File: src/rtl/ising_config.sv
// ising_config: shared constants and types for the lock-chain blocks.
// Holds the bias slew DAC register offsets, its FSM state type, the
// DAC lane width, and the slew arithmetic helper used by bias_slew_dac.
package ising_config;

  // Width of one DAC lane sample
  localparam int DAC_LANE_W = 16;

  // Bias slew DAC register map, as offsets from the block's base address
  localparam int BS_N_REGS  = 4;
  localparam int BS_STEP    = 0;
  localparam int BS_PERIOD  = 1;
  localparam int BS_CTRL    = 2;
  localparam int BS_MANUAL  = 3;

  typedef enum logic [1:0] {
    DISABLED = 2'd0,
    SETTLED  = 2'd1,
    SLEW     = 2'd2
  } bs_state_t;

  // One slew update: move cur towards target by at most step.
  // step == 0 means no limit. The difference is formed in 17 bits so a
  // full-scale move (-32768 -> 32767) cannot wrap; whenever the step is
  // smaller than the distance, cur +/- step lies strictly between cur and
  // target and therefore stays inside the 16-bit signed range.
  function automatic logic signed [15:0] slew_next(
    input logic signed [15:0] cur,
    input logic signed [15:0] target,
    input logic        [15:0] step
  );
    logic signed [16:0] diff;
    logic        [16:0] mag;
    logic        [16:0] moved;
    diff = {target[15], target} - {cur[15], cur};
    mag  = diff[16] ? 17'(-diff) : 17'(diff);
    if ((step == 16'd0) || (mag <= {1'b0, step})) begin
      slew_next = target;
    end else begin
      if (diff[16]) begin
        moved = {cur[15], cur} - {1'b0, step};
      end else begin
        moved = {cur[15], cur} + {1'b0, step};
      end
      slew_next = moved[15:0];
    end
  endfunction

endpackage

File: src/rtl/gpio_reg_bank.sv
// gpio_reg_bank: byte-serial GPIO register bank shared by lock-chain blocks.
// The write strobe is brought into the clk domain through two flops and
// only its rising edge performs a write. A write to BASE_ADDR+k shifts the
// data byte into the low end of register k, so 16-bit values go MSB first.
// Ports:
//   clk      - rising-edge clock
//   rst      - synchronous active-high reset
//   gpio_in  - [15:0] addr, [23:16] data byte, [24] write strobe
//   regs     - N_REGS packed 16-bit registers, register k at [16k +: 16]
module gpio_reg_bank #(
  parameter logic [15:0] BASE_ADDR = 16'd16,
  parameter int          N_REGS    = 4
) (
  input  logic                  clk,
  input  logic                  rst,
  input  logic [31:0]           gpio_in,
  output logic [16*N_REGS-1:0]  regs
);

  logic        strobe_s0;
  logic        strobe_s1;
  logic        strobe_prev;
  logic        wr_edge;
  logic [15:0] addr;
  logic [7:0]  data;
  logic        unused_bits;

  assign addr        = gpio_in[15:0];
  assign data        = gpio_in[23:16];
  assign unused_bits = ^gpio_in[31:25];

  // Strobe synchroniser plus one delayed copy for edge detection
  always_ff @(posedge clk) begin
    if (rst) begin
      strobe_s0   <= 1'b0;
      strobe_s1   <= 1'b0;
      strobe_prev <= 1'b0;
    end else begin
      strobe_s0   <= gpio_in[24];
      strobe_s1   <= strobe_s0;
      strobe_prev <= strobe_s1;
    end
  end

  // A strobe held high for many cycles still produces a single write
  assign wr_edge = strobe_s1 & ~strobe_prev;

  // Address and data are expected to be stable around the strobe, so they
  // are sampled directly when the synchronised edge arrives
  always_ff @(posedge clk) begin
    if (rst) begin
      regs <= '0;
    end else if (wr_edge) begin
      for (int k = 0; k < N_REGS; k++) begin
        if (addr == BASE_ADDR + 16'(k)) begin
          regs[k*16 +: 16] <= {regs[k*16 +: 8], data};
        end
      end
    end
  end

endmodule

File: src/rtl/bias_slew_dac.sv
// bias_slew_dac: slew-rate-limited bias output for the DAC lanes.
// The bias (cur) follows a target taken either from the lockbox setpoint
// (sampled only while the lockbox is idle) or from a manual register, moving
// at most STEP counts every PERIOD+1 cycles.
// Ports:
//   clk           - rising-edge clock
//   rst           - synchronous active-high reset
//   gpio_in       - byte-serial register write bus (see gpio_reg_bank)
//   setpt_in      - signed lockbox setpoint
//   lock_done_in  - lockbox idle; setpoint is sampled only while high
//   dac_data_out  - registered cur replicated on all N_LANES lanes
//   at_target     - cur equals target and the block is enabled
//   enabled       - CTRL[0]
module bias_slew_dac
  import ising_config::*;
#(
  parameter logic [15:0] BASE_ADDR = 16'd16,
  parameter int          N_LANES   = 8
) (
  input  logic                           clk,
  input  logic                           rst,
  input  logic [31:0]                    gpio_in,
  input  logic signed [15:0]             setpt_in,
  input  logic                           lock_done_in,
  output logic [DAC_LANE_W*N_LANES-1:0]  dac_data_out,
  output logic                           at_target,
  output logic                           enabled
);

  logic [16*BS_N_REGS-1:0] bank_regs;
  logic [15:0]             step;
  logic [15:0]             period;
  logic [15:0]             ctrl;
  logic signed [15:0]      manual;
  logic                    unused_ctrl;

  logic signed [15:0]      target_q;
  logic signed [15:0]      cur_q;
  logic signed [15:0]      cur_d;
  logic signed [15:0]      slew_val;
  logic [15:0]             cnt_q;
  logic [15:0]             cnt_d;
  bs_state_t               state_q;
  bs_state_t               state_d;

  gpio_reg_bank #(
    .BASE_ADDR (BASE_ADDR),
    .N_REGS    (BS_N_REGS)
  ) u_regs (
    .clk     (clk),
    .rst     (rst),
    .gpio_in (gpio_in),
    .regs    (bank_regs)
  );

  assign step        = bank_regs[BS_STEP*16   +: 16];
  assign period      = bank_regs[BS_PERIOD*16 +: 16];
  assign ctrl        = bank_regs[BS_CTRL*16   +: 16];
  assign manual      = bank_regs[BS_MANUAL*16 +: 16];
  assign unused_ctrl = ^ctrl[15:2];

  assign enabled   = ctrl[0];
  assign at_target = (cur_q == target_q) && ctrl[0];

  // Target selection: manual overrides; otherwise the lockbox setpoint is
  // only trusted while the lockbox reports idle
  always_ff @(posedge clk) begin
    if (rst) begin
      target_q <= '0;
    end else if (ctrl[1]) begin
      target_q <= manual;
    end else if (lock_done_in) begin
      target_q <= setpt_in;
    end
  end

  assign slew_val = slew_next(cur_q, target_q, step);

  // Next-state logic. The compare uses >= so that shrinking PERIOD below
  // the running count mid-slew fires at once instead of waiting for the
  // 16-bit counter to wrap.
  always_comb begin
    state_d = state_q;
    cur_d   = cur_q;
    cnt_d   = cnt_q;
    case (state_q)
      DISABLED: begin
        cur_d = '0;
        cnt_d = '0;
        if (ctrl[0]) begin
          state_d = SLEW;
        end
      end
      SETTLED: begin
        cnt_d = '0;
        if (target_q != cur_q) begin
          state_d = SLEW;
        end
      end
      SLEW: begin
        if (cnt_q >= period) begin
          cur_d = slew_val;
          cnt_d = '0;
          if (slew_val == target_q) begin
            state_d = SETTLED;
          end
        end else begin
          cnt_d = cnt_q + 16'd1;
        end
      end
      default: begin
        state_d = DISABLED;
        cur_d   = '0;
        cnt_d   = '0;
      end
    endcase
    if (!ctrl[0]) begin
      state_d = DISABLED;
      cur_d   = '0;
      cnt_d   = '0;
    end
  end

  always_ff @(posedge clk) begin
    if (rst) begin
      state_q <= DISABLED;
      cur_q   <= '0;
      cnt_q   <= '0;
    end else begin
      state_q <= state_d;
      cur_q   <= cur_d;
      cnt_q   <= cnt_d;
    end
  end

  // Output register: lanes lag cur by exactly one cycle
  always_ff @(posedge clk) begin
    if (rst) begin
      dac_data_out <= '0;
    end else begin
      dac_data_out <= {N_LANES{cur_q}};
    end
  end

endmodule

File: config.mk
export PLATFORM = ihp-sg13g2
export DESIGN_NAME = bias_slew_dac
export DESIGN_NICKNAME = d
export VERILOG_FILES = /design/src/rtl/ising_config.sv /design/src/rtl/gpio_reg_bank.sv /design/src/rtl/bias_slew_dac.sv
export SDC_FILE = /design/constraint.sdc
export NUM_CORES = 1
export LEC_CHECK = 0
export BUFFER_PORTS_ARGS = -buffer_cell sg13g2_buf_2
export CORE_MARGIN = 20
export CORE_UTILIZATION = 55
export CTS_CLUSTER_SIZE = 8
export DETAILED_ROUTE_END_ITERATION = 10
export PLACE_DENSITY = 0.75
export SKIP_LAST_GASP = 1
export SLEW_MARGIN = 20
export SYNTH_ARGS = -nofsm -noshare
export SYNTH_HDL_FRONTEND = slang
export SYNTH_SLANG_ARGS = --single-unit
File: constraint.sdc
create_clock -name clk -period 4.1 [get_ports clk]
set_clock_uncertainty 0.15 [all_clocks]
set_input_delay 0.615 -clock clk [delete_from_list [all_inputs] [get_ports clk]]
set_output_delay 0.615 -clock clk [all_outputs]
set_load 0.03 [all_outputs]
==> flow_summary.ini, run 1 <==
[layout]
drive_gt1_frac = 0.141
area_growth_pct = 18.3
fillers = 1819
utilization = 0.662
nets = 1827
diodes = 0

[floorplanning]
start_util = 0.560
fp-row-count = 48
die_w_um = 224
n_tap_cell = 0
ios = 181
core_mm2 = 0.0334
dieArea_mm2 = 0.0503
die_h_um = 224

[global_routing]
antenna_found_initial = 0
first_global_vias = 10300
grt-ovfl-total = 0
grt_max_degree = 17
grt_first_pass_wirelength_um = 69400
grt_use_total = 0.117

[cts]
cts_buffer_depth = 3
ctsRootBufferMaster = buf_8
holdBufCountCts = 0
htreeDepth = 5
insertion_delay_ps = 380
cts_sinks = 119
cts.clk_slew.worst_paths_ps = 20
cts-buffers-inserted = 49
cts_tree = built

[min_path]
worstHoldPathType = flip-flop to flip-flop
min-delay-start = u_regs.strobe_s0

[yosys]
synth_top_flop_cell = dfrbpq_1
synth_area_leaders = dfrbpq_1 (31%), buf_1 (7.8%), nand2_1 (7.4%), a21oi_1 (7.2%), xnor2_1 (6.1%)
netlist_top_cells_count = buf_1 (201), nand2_1 (191), a21oi_1 (148)
yosysWarnings = 1
synth-seq-cells = 119
yosysUniqueCellTypes = 36
syn_area_per_cell_um2 = 12.4
synth.most_common_cell = buf_1
synth_top_area_share = 0.312
yosysTopAreaCell = dfrbpq_1
synthCells = 1509
netlist_area_mm2 = 0.0187
ys_seq_area_frac = 0.312

[power_and_ir_drop]
power_frac_clock = 0.459
internal-power_mw = 2.87
p_sw_uw = 692
worst_ir_drop_vdd_mv = 6.91
seq_power_share = 0.447
switching_share = 0.194
report.power.total_mw = 3.57
p_per_area_mw_per_mm2 = 161
leakagePower_nw = 811
combPwrFrac = 0.094

[drt]
vias = 11000
drt_pre_antenna_iters = 5
drt-initial-drc-count = 636
drt-metal2-wl_um = 22600
dr.max_layer_used = Metal5
ant_nets = 0
viasPerCell = 6.16
drt-total-wl_um = 45600
wl_metal4_um = 3370
wl_per_cell_um = 25.5
route.metal3.wl_um = 19600
drcViolationCount = 0

[critical_path]
r2r_end = state_q[1]
worstSetupEndpoint = state_q[1]
cp-end-kind = flip-flop
r2r-start = cur_q[1]
crit_start = cur_q[1]
cp.arrival_ps = 3990
critical_path_class = flip-flop to flip-flop
required_ps = 4200
worstRegToRegCells = 21
r2r_slack_ps = 210
crit_fanout = 7
start_kind = flip-flop

[sta]
finalWorstSetupSlack_ps = 211
fin_crit_ps = 3890
timing.final.crit_share = 0.949
setup_viol = 0
fmax_mhz = 257
max-slew-margin-rel = 0.824
worstMarginPinSlew_ps = 442
final_hold_viol_count = 0
drv_slew = 0
timing.hold.ws_ps = 106
drv_fanout = 1

[place]
finalWeightedCongestion = 0.614
hpwl_um = 36600
pre_cts_slack_ps = 241
portBuffers = 173

[outcome]
violations = max-fanout violations
status = finished, violations left

[job]
drv_cap = 0
power by group through the flow:
| stage | clock, mW | combinational [mW] | sequential [mW] |
|---|---|---|---|
| finish | 1.64 | 0.336 | 1.59 |
| global route | 1.72 | 0.366 | 1.59 |
| detailed placement | 0 | 0.320 | 1.61 |
| floorplan | 0 | 0.237 | 1.60 |
| CTS | 1.65 | 0.323 | 1.59 |
| global placement | 0 | 0.315 | 1.61 |
placed cells by master (no fill, tap or decap), types with 20 or more instances in the layout:
cell / instances
a21o_1: 26
a21oi_1: 147
a221oi_1: 32
a22oi_1: 24
and2_1: 28
buf_1: 137
buf_2: 181
buf_8: 34
dfrbpq_1: 119
inv_1: 67
nand2_1: 191
nand2b_1: 52
nand3_1: 45
nand4_1: 20
nor2_1: 134
nor2b_1: 47
nor3_1: 50
nor4_1: 26
o21ai_1: 92
tiehi: 119
xnor2_1: 78
xor2_1: 21
area by class of cell:
cell class | count | area, µm² | area share
tie cells | 119 | 864 | 0.0391
clock buffers | 49 | 1500 | 0.0681
repair buffers | 325 | 2750 | 0.124
multi-input cells | 1104 | 10800 | 0.488
inverters | 58 | 316 | 0.0143
clock inverters | 9 | 49.0 | 0.00222
flip-flops and latches | 119 | 5830 | 0.264
worst min-delay path by stage:
stage,depth (start not counted),to
finish,1,u_regs.strobe_s1
global route,1,u_regs.strobe_s1
CTS,1,u_regs.strobe_s1
detailed placement,1,u_regs.strobe_s1
global placement,1,u_regs.strobe_s1
floorplan,1,u_regs.strobe_s1
logic make-up after synthesis:
kind of cell / count (synthesis) / synth area share
and+or+nand+nor: 664 / 0.307
AOI/OAI and AO/OA: 324 / 0.175
buffers and inverters: 285 / 0.112
DFF: 119 / 0.312
xor gates and xnor gates: 99 / 0.0769
muxes: 17 / 0.0165
other: 1 / 0.000389
state kept, by name, indices dropped and copies added, names as in the netlist:
| register | count |
|---|---|
| u_regs.regs | 50 |
| cnt_q | 16 |
| cur_q | 16 |
| dac_data_out | 16 |
| target_q | 16 |
| state_q | 2 |
| u_regs.strobe_prev | 1 |
| u_regs.strobe_s0 | 1 |
| u_regs.strobe_s1 | 1 |
routing by layer:
metal,vias up,track usage
Metal1,5493,-
Metal2,4925,0.294
Metal3,554,0.180
Metal5,-,0
Metal4,6,0.00634
repair_timing:
action / in CTS / in global routing
resized for setup: 0 / 6
setup buffers: 0 / 10
endpoints found under the setup margin: 0 / 19
worst max-delay path: stages (launching register included):
cell      delay (ps)
dfrbpq_1         260
nor2b_2          200
a21oi_2           80
nand3b_1         170
a221oi_1         360
o21ai_1          140
buf_2            150
mux2_1           150
a22oi_1          130
buf_1            110
or2_1            130
and2_1           100
a221oi_1         220
and4_1           220
nand4_1          120
or4_1            250
nor4_1           160
buf_2            130
nand4_1          140
nor4_2           210
o21ai_1           90
and3_1           100
through the flow:
step	instance area (µm²)	setup TNS (ps)	cells
detailed placement	20400	0	1715
finish	22100	0	1783
global placement	20400	0	1715
global route	22100	-36.1	1783
floorplan	19500	0	1627
CTS	22000	0	1773
Note: power is estimated with default switching activity, not from simulation.
==> run 2, diff against run 1 <==
- RECOVER_POWER: unset -> 100
==> run 2 against run 1 <==
  * The run still ends with max-fanout violations unresolved
  * Sequential share of layout area grew 0.29 points
  * Critical path depth is the same
  * Register-to-register slack lost 30 ps
  * Design area shrank 1.1%
  * Cell count is the same
  * Combinational power is essentially flat
  * Sequential power is essentially flat
  * Flip-flop and latch count is the same
  * Die area is the same
  * Non-clock buffer count is the same
  * Worst setup slack lost 29 ps
  * Count of clock-buffer cells in the layout is the same
==> flow_summary.ini, run 2 (same netlist as run 1, synthesis figures left out) <==
[global_routing]
antenna_found_initial = 0
grt_use_total = 0.117
grt-ovfl-total = 0
grt_first_pass_wirelength_um = 69400
first_global_vias = 10300
grt_max_degree = 17

[job]
drv_cap = 0

[critical_path]
r2r_slack_ps = 180
path_delay_family = simple AND/OR/NAND/NOR gates
path_buf_inv = 3
start_kind = flip-flop
r2r_end = state_q[1]
cp_slowest_stage_delay_ps = 370
required_ps = 4200
path_cells = nor2b_2 > a21oi_2 > nand3b_1 > a221oi_1 > o21ai_1 > buf_2 > mux2_1 > a22oi_1 > buf_1 > or2_1 > and2_1 > a221oi_1 > and4_1 > nand4_1 > or4_1 > nor4_1 > buf_2 > nand4_1 > nor4_2 > o21ai_1 > and3_1
critical_path_class = flip-flop to flip-flop
slowest_stage = a221oi_1
worstRegToRegCells = 21
crit_fanout = 7
r2r-start = cur_q[1]
cp-end-kind = flip-flop
cp.arrival_ps = 4020

[cts]
cts_buffer_depth = 3
cts.clk_slew.worst_paths_ps = 20
insertion_delay_ps = 380
holdBufCountCts = 0
cts_sinks = 119
cts-buffers-inserted = 49
ctsRootBufferMaster = buf_8
cts_tree = built
htreeDepth = 5

[layout]
drive_gt1_frac = 0.0673
utilization = 0.655
nets = 1827
area_growth_pct = 17.0
largest_register = u_regs.regs
fillers = 1893
diodes = 0
final_common_cell = buf_1
largest_register_ffs = 50
layout_common_cells = buf_1 (269), nand2_1 (191), a21oi_1 (147)

[sta]
finalSetupTns_ps = 0
setup_viol = 0
finalWorstSetupSlack_ps = 182
drv_slew = 0
max-slew-margin-rel = 0.830
timing.hold.ws_ps = 106
drv_fanout = 1
fmax_mhz = 255
fin_crit_ps = 3920
worstMarginPinSlew_ps = 426
final_hold_viol_count = 0
timing.final.crit_share = 0.956

[power_and_ir_drop]
power_frac_clock = 0.459
combPwrFrac = 0.094
seq_power_share = 0.447
p_sw_uw = 691
p_per_area_mw_per_mm2 = 163
leakagePower_nw = 804
worst_ir_drop_vdd_mv = 6.87
switching_share = 0.194
internal-power_mw = 2.87

[outcome]
violations = max-fanout violations
status = finished, violations left

[drt]
vias = 11000
wl_per_cell_um = 25.5
drt_pre_antenna_iters = 5
viasPerCell = 6.16
drt-total-wl_um = 45400
drt-initial-drc-count = 703
drcViolationCount = 0
ant_nets = 0

[place]
portBuffers = 173
finalWeightedCongestion = 0.614
pre_cts_slack_ps = 241
hpwl_um = 36600

[min_path]
min_path_cells = 1
min_to = u_regs.strobe_s1
worstHoldPathType = flip-flop to flip-flop
min-delay-start = u_regs.strobe_s0

[floorplanning]
n_tap_cell = 0
fp-row-count = 48
die_w_um = 224
core_mm2 = 0.0334
ios = 181
start_util = 0.560
dieArea_mm2 = 0.0503
die_h_um = 224
[run 2: per-layer routing]
layer   GRT usage  vias to the layer above  routed length [µm]
Metal3      0.180                      533               19500
Metal4    0.00634                        8                3440
Metal1          -                     5496                   -
Metal2      0.294                     4939               22400
Metal5          0                        -                 107
[run 2: power groups by stage]
stage,logic (mW),clock network [mW],registers [mW]
after floorplan,0.237,0,1.60
after global placement,0.315,0,1.61
after detailed placement,0.320,0,1.61
after CTS,0.323,1.65,1.59
after global routing,0.366,1.72,1.59
final,0.336,1.64,1.59
[run 2: worst max path at each step]
stage,startpoint,endpoint,depth (start not counted)
2_1_floorplan,cur_q[12],state_q[0],22
3_3_place_gp,cur_q[1],cur_q[2],20
3_5_place_dp,target_q[4],state_q[1],21
4_1_cts,target_q[1],at_target,12
5_1_grt,target_q[1],cur_q[2],21
6_report,cur_q[1],state_q[1],21
[run 2: area by class of cell]
cell class / instances / area [µm²] / share of cell area
Multi-Input combinational cell: 1104 / 10800 / 0.493
Sequential cell: 119 / 5830 / 0.267
Timing Repair Buffer: 325 / 2510 / 0.115
Clock buffer: 49 / 1500 / 0.0688
Tie cell: 119 / 864 / 0.0395
Inverter: 58 / 316 / 0.0144
Clock inverter: 9 / 49.0 / 0.00224
[run 2: timing repair]
item,CTS,global route
endpoints found under the setup margin,0,19
setup buffers,0,10
gates resized for setup,0,6
[run 2: worst reg2reg max path, stage delays in order, from the launching register on]
cell      delay, ps
dfrbpq_1        260
nor2b_2         200
a21oi_2          90
nand3b_1        160
a221oi_1        370
o21ai_1         150
buf_2           150
mux2_1          150
a22oi_1         130
buf_1           110
or2_1           130
and2_1          100
a221oi_1        220
and4_1          210
nand4_1         120
or4_1           260
nor4_1          160
buf_2           130
nand4_1         140
nor4_2          210
o21ai_1          90
and3_1          100
[run 2: per-stage QoR]
step           area (µm²)  instances  power [mW]
6_report            21800       1783        3.57
5_1_grt             21800       1783        3.68
2_1_floorplan       19500       1627        1.84
3_5_place_dp        20400       1715        1.93
3_3_place_gp        20400       1715        1.92
4_1_cts             22000       1773        3.56
==> run 3, diff against run 2 <==
--- a/config.mk
+++ b/config.mk
@@ -7,4 +7,5 @@
 export LEC_CHECK = 0
 export BUFFER_PORTS_ARGS = -buffer_cell sg13g2_buf_2
+export CORE_ASPECT_RATIO = 1.5
 export CORE_MARGIN = 20
 export CORE_UTILIZATION = 55
==> constraint.sdc (replaced) <==
create_clock -name clk -period 4.1 [get_ports clk]
set_clock_uncertainty 0.15 [all_clocks]
set_input_delay 0.205 -clock clk [delete_from_list [all_inputs] [get_ports clk]]
set_output_delay 0.205 -clock clk [all_outputs]
set_load 0.03 [all_outputs]
==> run 3 against run 2 <==
  * The flow still finishes with violations (max-fanout violations)
  * Count of clock-buffer cells in the layout unchanged
  * Utilization up 2.6 points
  * Fmax rose by 1.7%
  * Critical path depth down 2
  * Non-clock buffer count grew 41
  * Design area increased by 2.6%
  * Highest routed layer unchanged
  * Flip-flop and latch count did not move
==> flow_summary.ini, run 3 (same netlist as run 1, synthesis figures left out) <==
[outcome]
status = finished, violations left
violations = max-fanout violations

[critical_path]
path_cells = nor2b_2 > a21oi_2 > nand3b_1 > a221oi_1 > o21ai_1 > buf_2 > mux2_1 > a22oi_1 > o21ai_1 > and4_1 > or3_1 > nand4_1 > or4_1 > nor4_1 > buf_2 > nand4_1 > nor4_2 > o21ai_1 > a21oi_2
critical_path_class = flip-flop to flip-flop
path_delay_family = simple AND/OR/NAND/NOR gates
path_buf_inv = 2
crit_fanout = 7
start_kind = flip-flop
required_ps = 4190
cp-end-kind = flip-flop
cp.arrival_ps = 3940
crit_start = cur_q[1]
path_common_cell = o21ai_1
cp_slowest_stage_delay_ps = 340
slowest_stage = a221oi_1
r2r_slack_ps = 250
r2r-start = cur_q[1]

[sta]
drv_slew = 0
max-slew-margin-rel = 0.842
grt_setup_unrepaired = false
timing.final.crit_share = 0.940
drv_fanout = 1
setup_viol = 0
finalSetupTns_ps = 0
fmax_mhz = 260
timing.hold.ws_ps = 50.3
worstMarginPinSlew_ps = 396
fin_crit_ps = 3850
final_hold_viol_count = 0

[drt]
route.metal3.wl_um = 17500
vias = 11400
drt-metal2-wl_um = 24700
drcViolationCount = 0
drt-total-wl_um = 47400
ant_nets = 0
viasPerCell = 6.25
drt_pre_antenna_iters = 5
wl_per_cell_um = 26.0
dr.max_layer_used = Metal5
wl_metal4_um = 5100
drt-initial-drc-count = 983

[min_path]
min-delay-start = gpio_in[0]
worstHoldPathType = primary input to flip-flop

[global_routing]
grt_max_degree = 17
first_global_vias = 10400
grt_first_pass_wirelength_um = 72100
grt-ovfl-total = 0
grt_use_total = 0.125
antenna_found_initial = 0

[layout]
diodes = 0
utilization = 0.681
fillers = 1767
area_growth_pct = 20.0
largest_register = u_regs.regs
nets = 1868
final_common_cell = buf_1
largest_register_ffs = 50
layout_common_cells = buf_1 (276), nand2_1 (191), a21oi_1 (148)
drive_gt1_frac = 0.0647

[power_and_ir_drop]
p_sw_uw = 707
seq_power_share = 0.443
internal-power_mw = 2.89
worst_ir_drop_vdd_mv = 4.50
p_per_area_mw_per_mm2 = 160
power_frac_clock = 0.458
combPwrFrac = 0.099
leakagePower_nw = 767
switching_share = 0.197

[cts]
htreeDepth = 5
insertion_delay_ps = 370
cts-buffers-inserted = 49
ctsRootBufferMaster = buf_8
cts_sinks = 119
cts.clk_slew.worst_paths_ps = 20
cts_tree = built
cts_buffer_depth = 3

[floorplanning]
die_w_um = 190
core_mm2 = 0.0329
ios = 181
die_h_um = 266
start_util = 0.567
n_tap_cell = 0
dieArea_mm2 = 0.0506
fp-row-count = 58

[job]
drv_cap = 0

[place]
hpwl_um = 37600
portBuffers = 173
finalWeightedCongestion = 0.590
==> run 3: repair_timing <==
item,4_1_cts,5_1_grt
endpoints found under the setup margin,0,15
endpoints found under the hold margin,43,0
hold buffers,32,0
setup buffers,0,4
resized for setup,0,1
==> run 3: worst min-delay path: stages <==
cell,delay (ps)
buf_2,60
nor2b_1,60
and2_1,110
nand2_1,50
a21oi_1,50
==> run 3: layout make-up <==
| cell class | count | area (µm²) | share of cell area |
|---|---|---|---|
| multi-input combinational | 1104 | 10800 | 0.480 |
| sequential | 119 | 5830 | 0.260 |
| timing repair buffer | 366 | 3100 | 0.138 |
| clock buffer | 49 | 1500 | 0.0671 |
| tie | 119 | 864 | 0.0385 |
| inverter | 58 | 316 | 0.0141 |
| clock inverter | 9 | 49.0 | 0.00219 |
==> run 3: per-layer routing <==
metal,track usage,vias up
Metal3,0.157,642
Metal2,0.352,5153
Metal1,-,5587
Metal4,0.0150,14
Metal5,0,-
==> run 3: final timing paths <==
| kind | endpoint | depth (start not counted) |
|---|---|---|
| setup / recovery | state_q[0] | 19 |
| hold / removal | u_regs.regs[33] | 5 |
| setup reg to reg | state_q[0] | 19 |
| hold reg to reg | u_regs.strobe_s1 | 1 |
==> run 3: power by group through the flow <==
stage / clock, mW / combinational [mW] / sequential [mW]
floorplan: 0 / 0.237 / 1.60
global placement: 0 / 0.323 / 1.60
detailed placement: 0 / 0.327 / 1.61
CTS: 1.65 / 0.346 / 1.59
global route: 1.72 / 0.389 / 1.59
finish: 1.65 / 0.357 / 1.59
==> run 3: through the flow <==
| stage | setup WS [ps] | area (µm²) | instances | power (mW) |
|---|---|---|---|---|
| after floorplan | 837 | 19500 | 1627 | 1.84 |
| after global placement | 347 | 20500 | 1730 | 1.93 |
| after detailed placement | 301 | 20500 | 1730 | 1.93 |
| after CTS | 218 | 22600 | 1820 | 3.59 |
| after global routing | 3.48 | 22400 | 1824 | 3.70 |
| final | 247 | 22400 | 1824 | 3.60 |
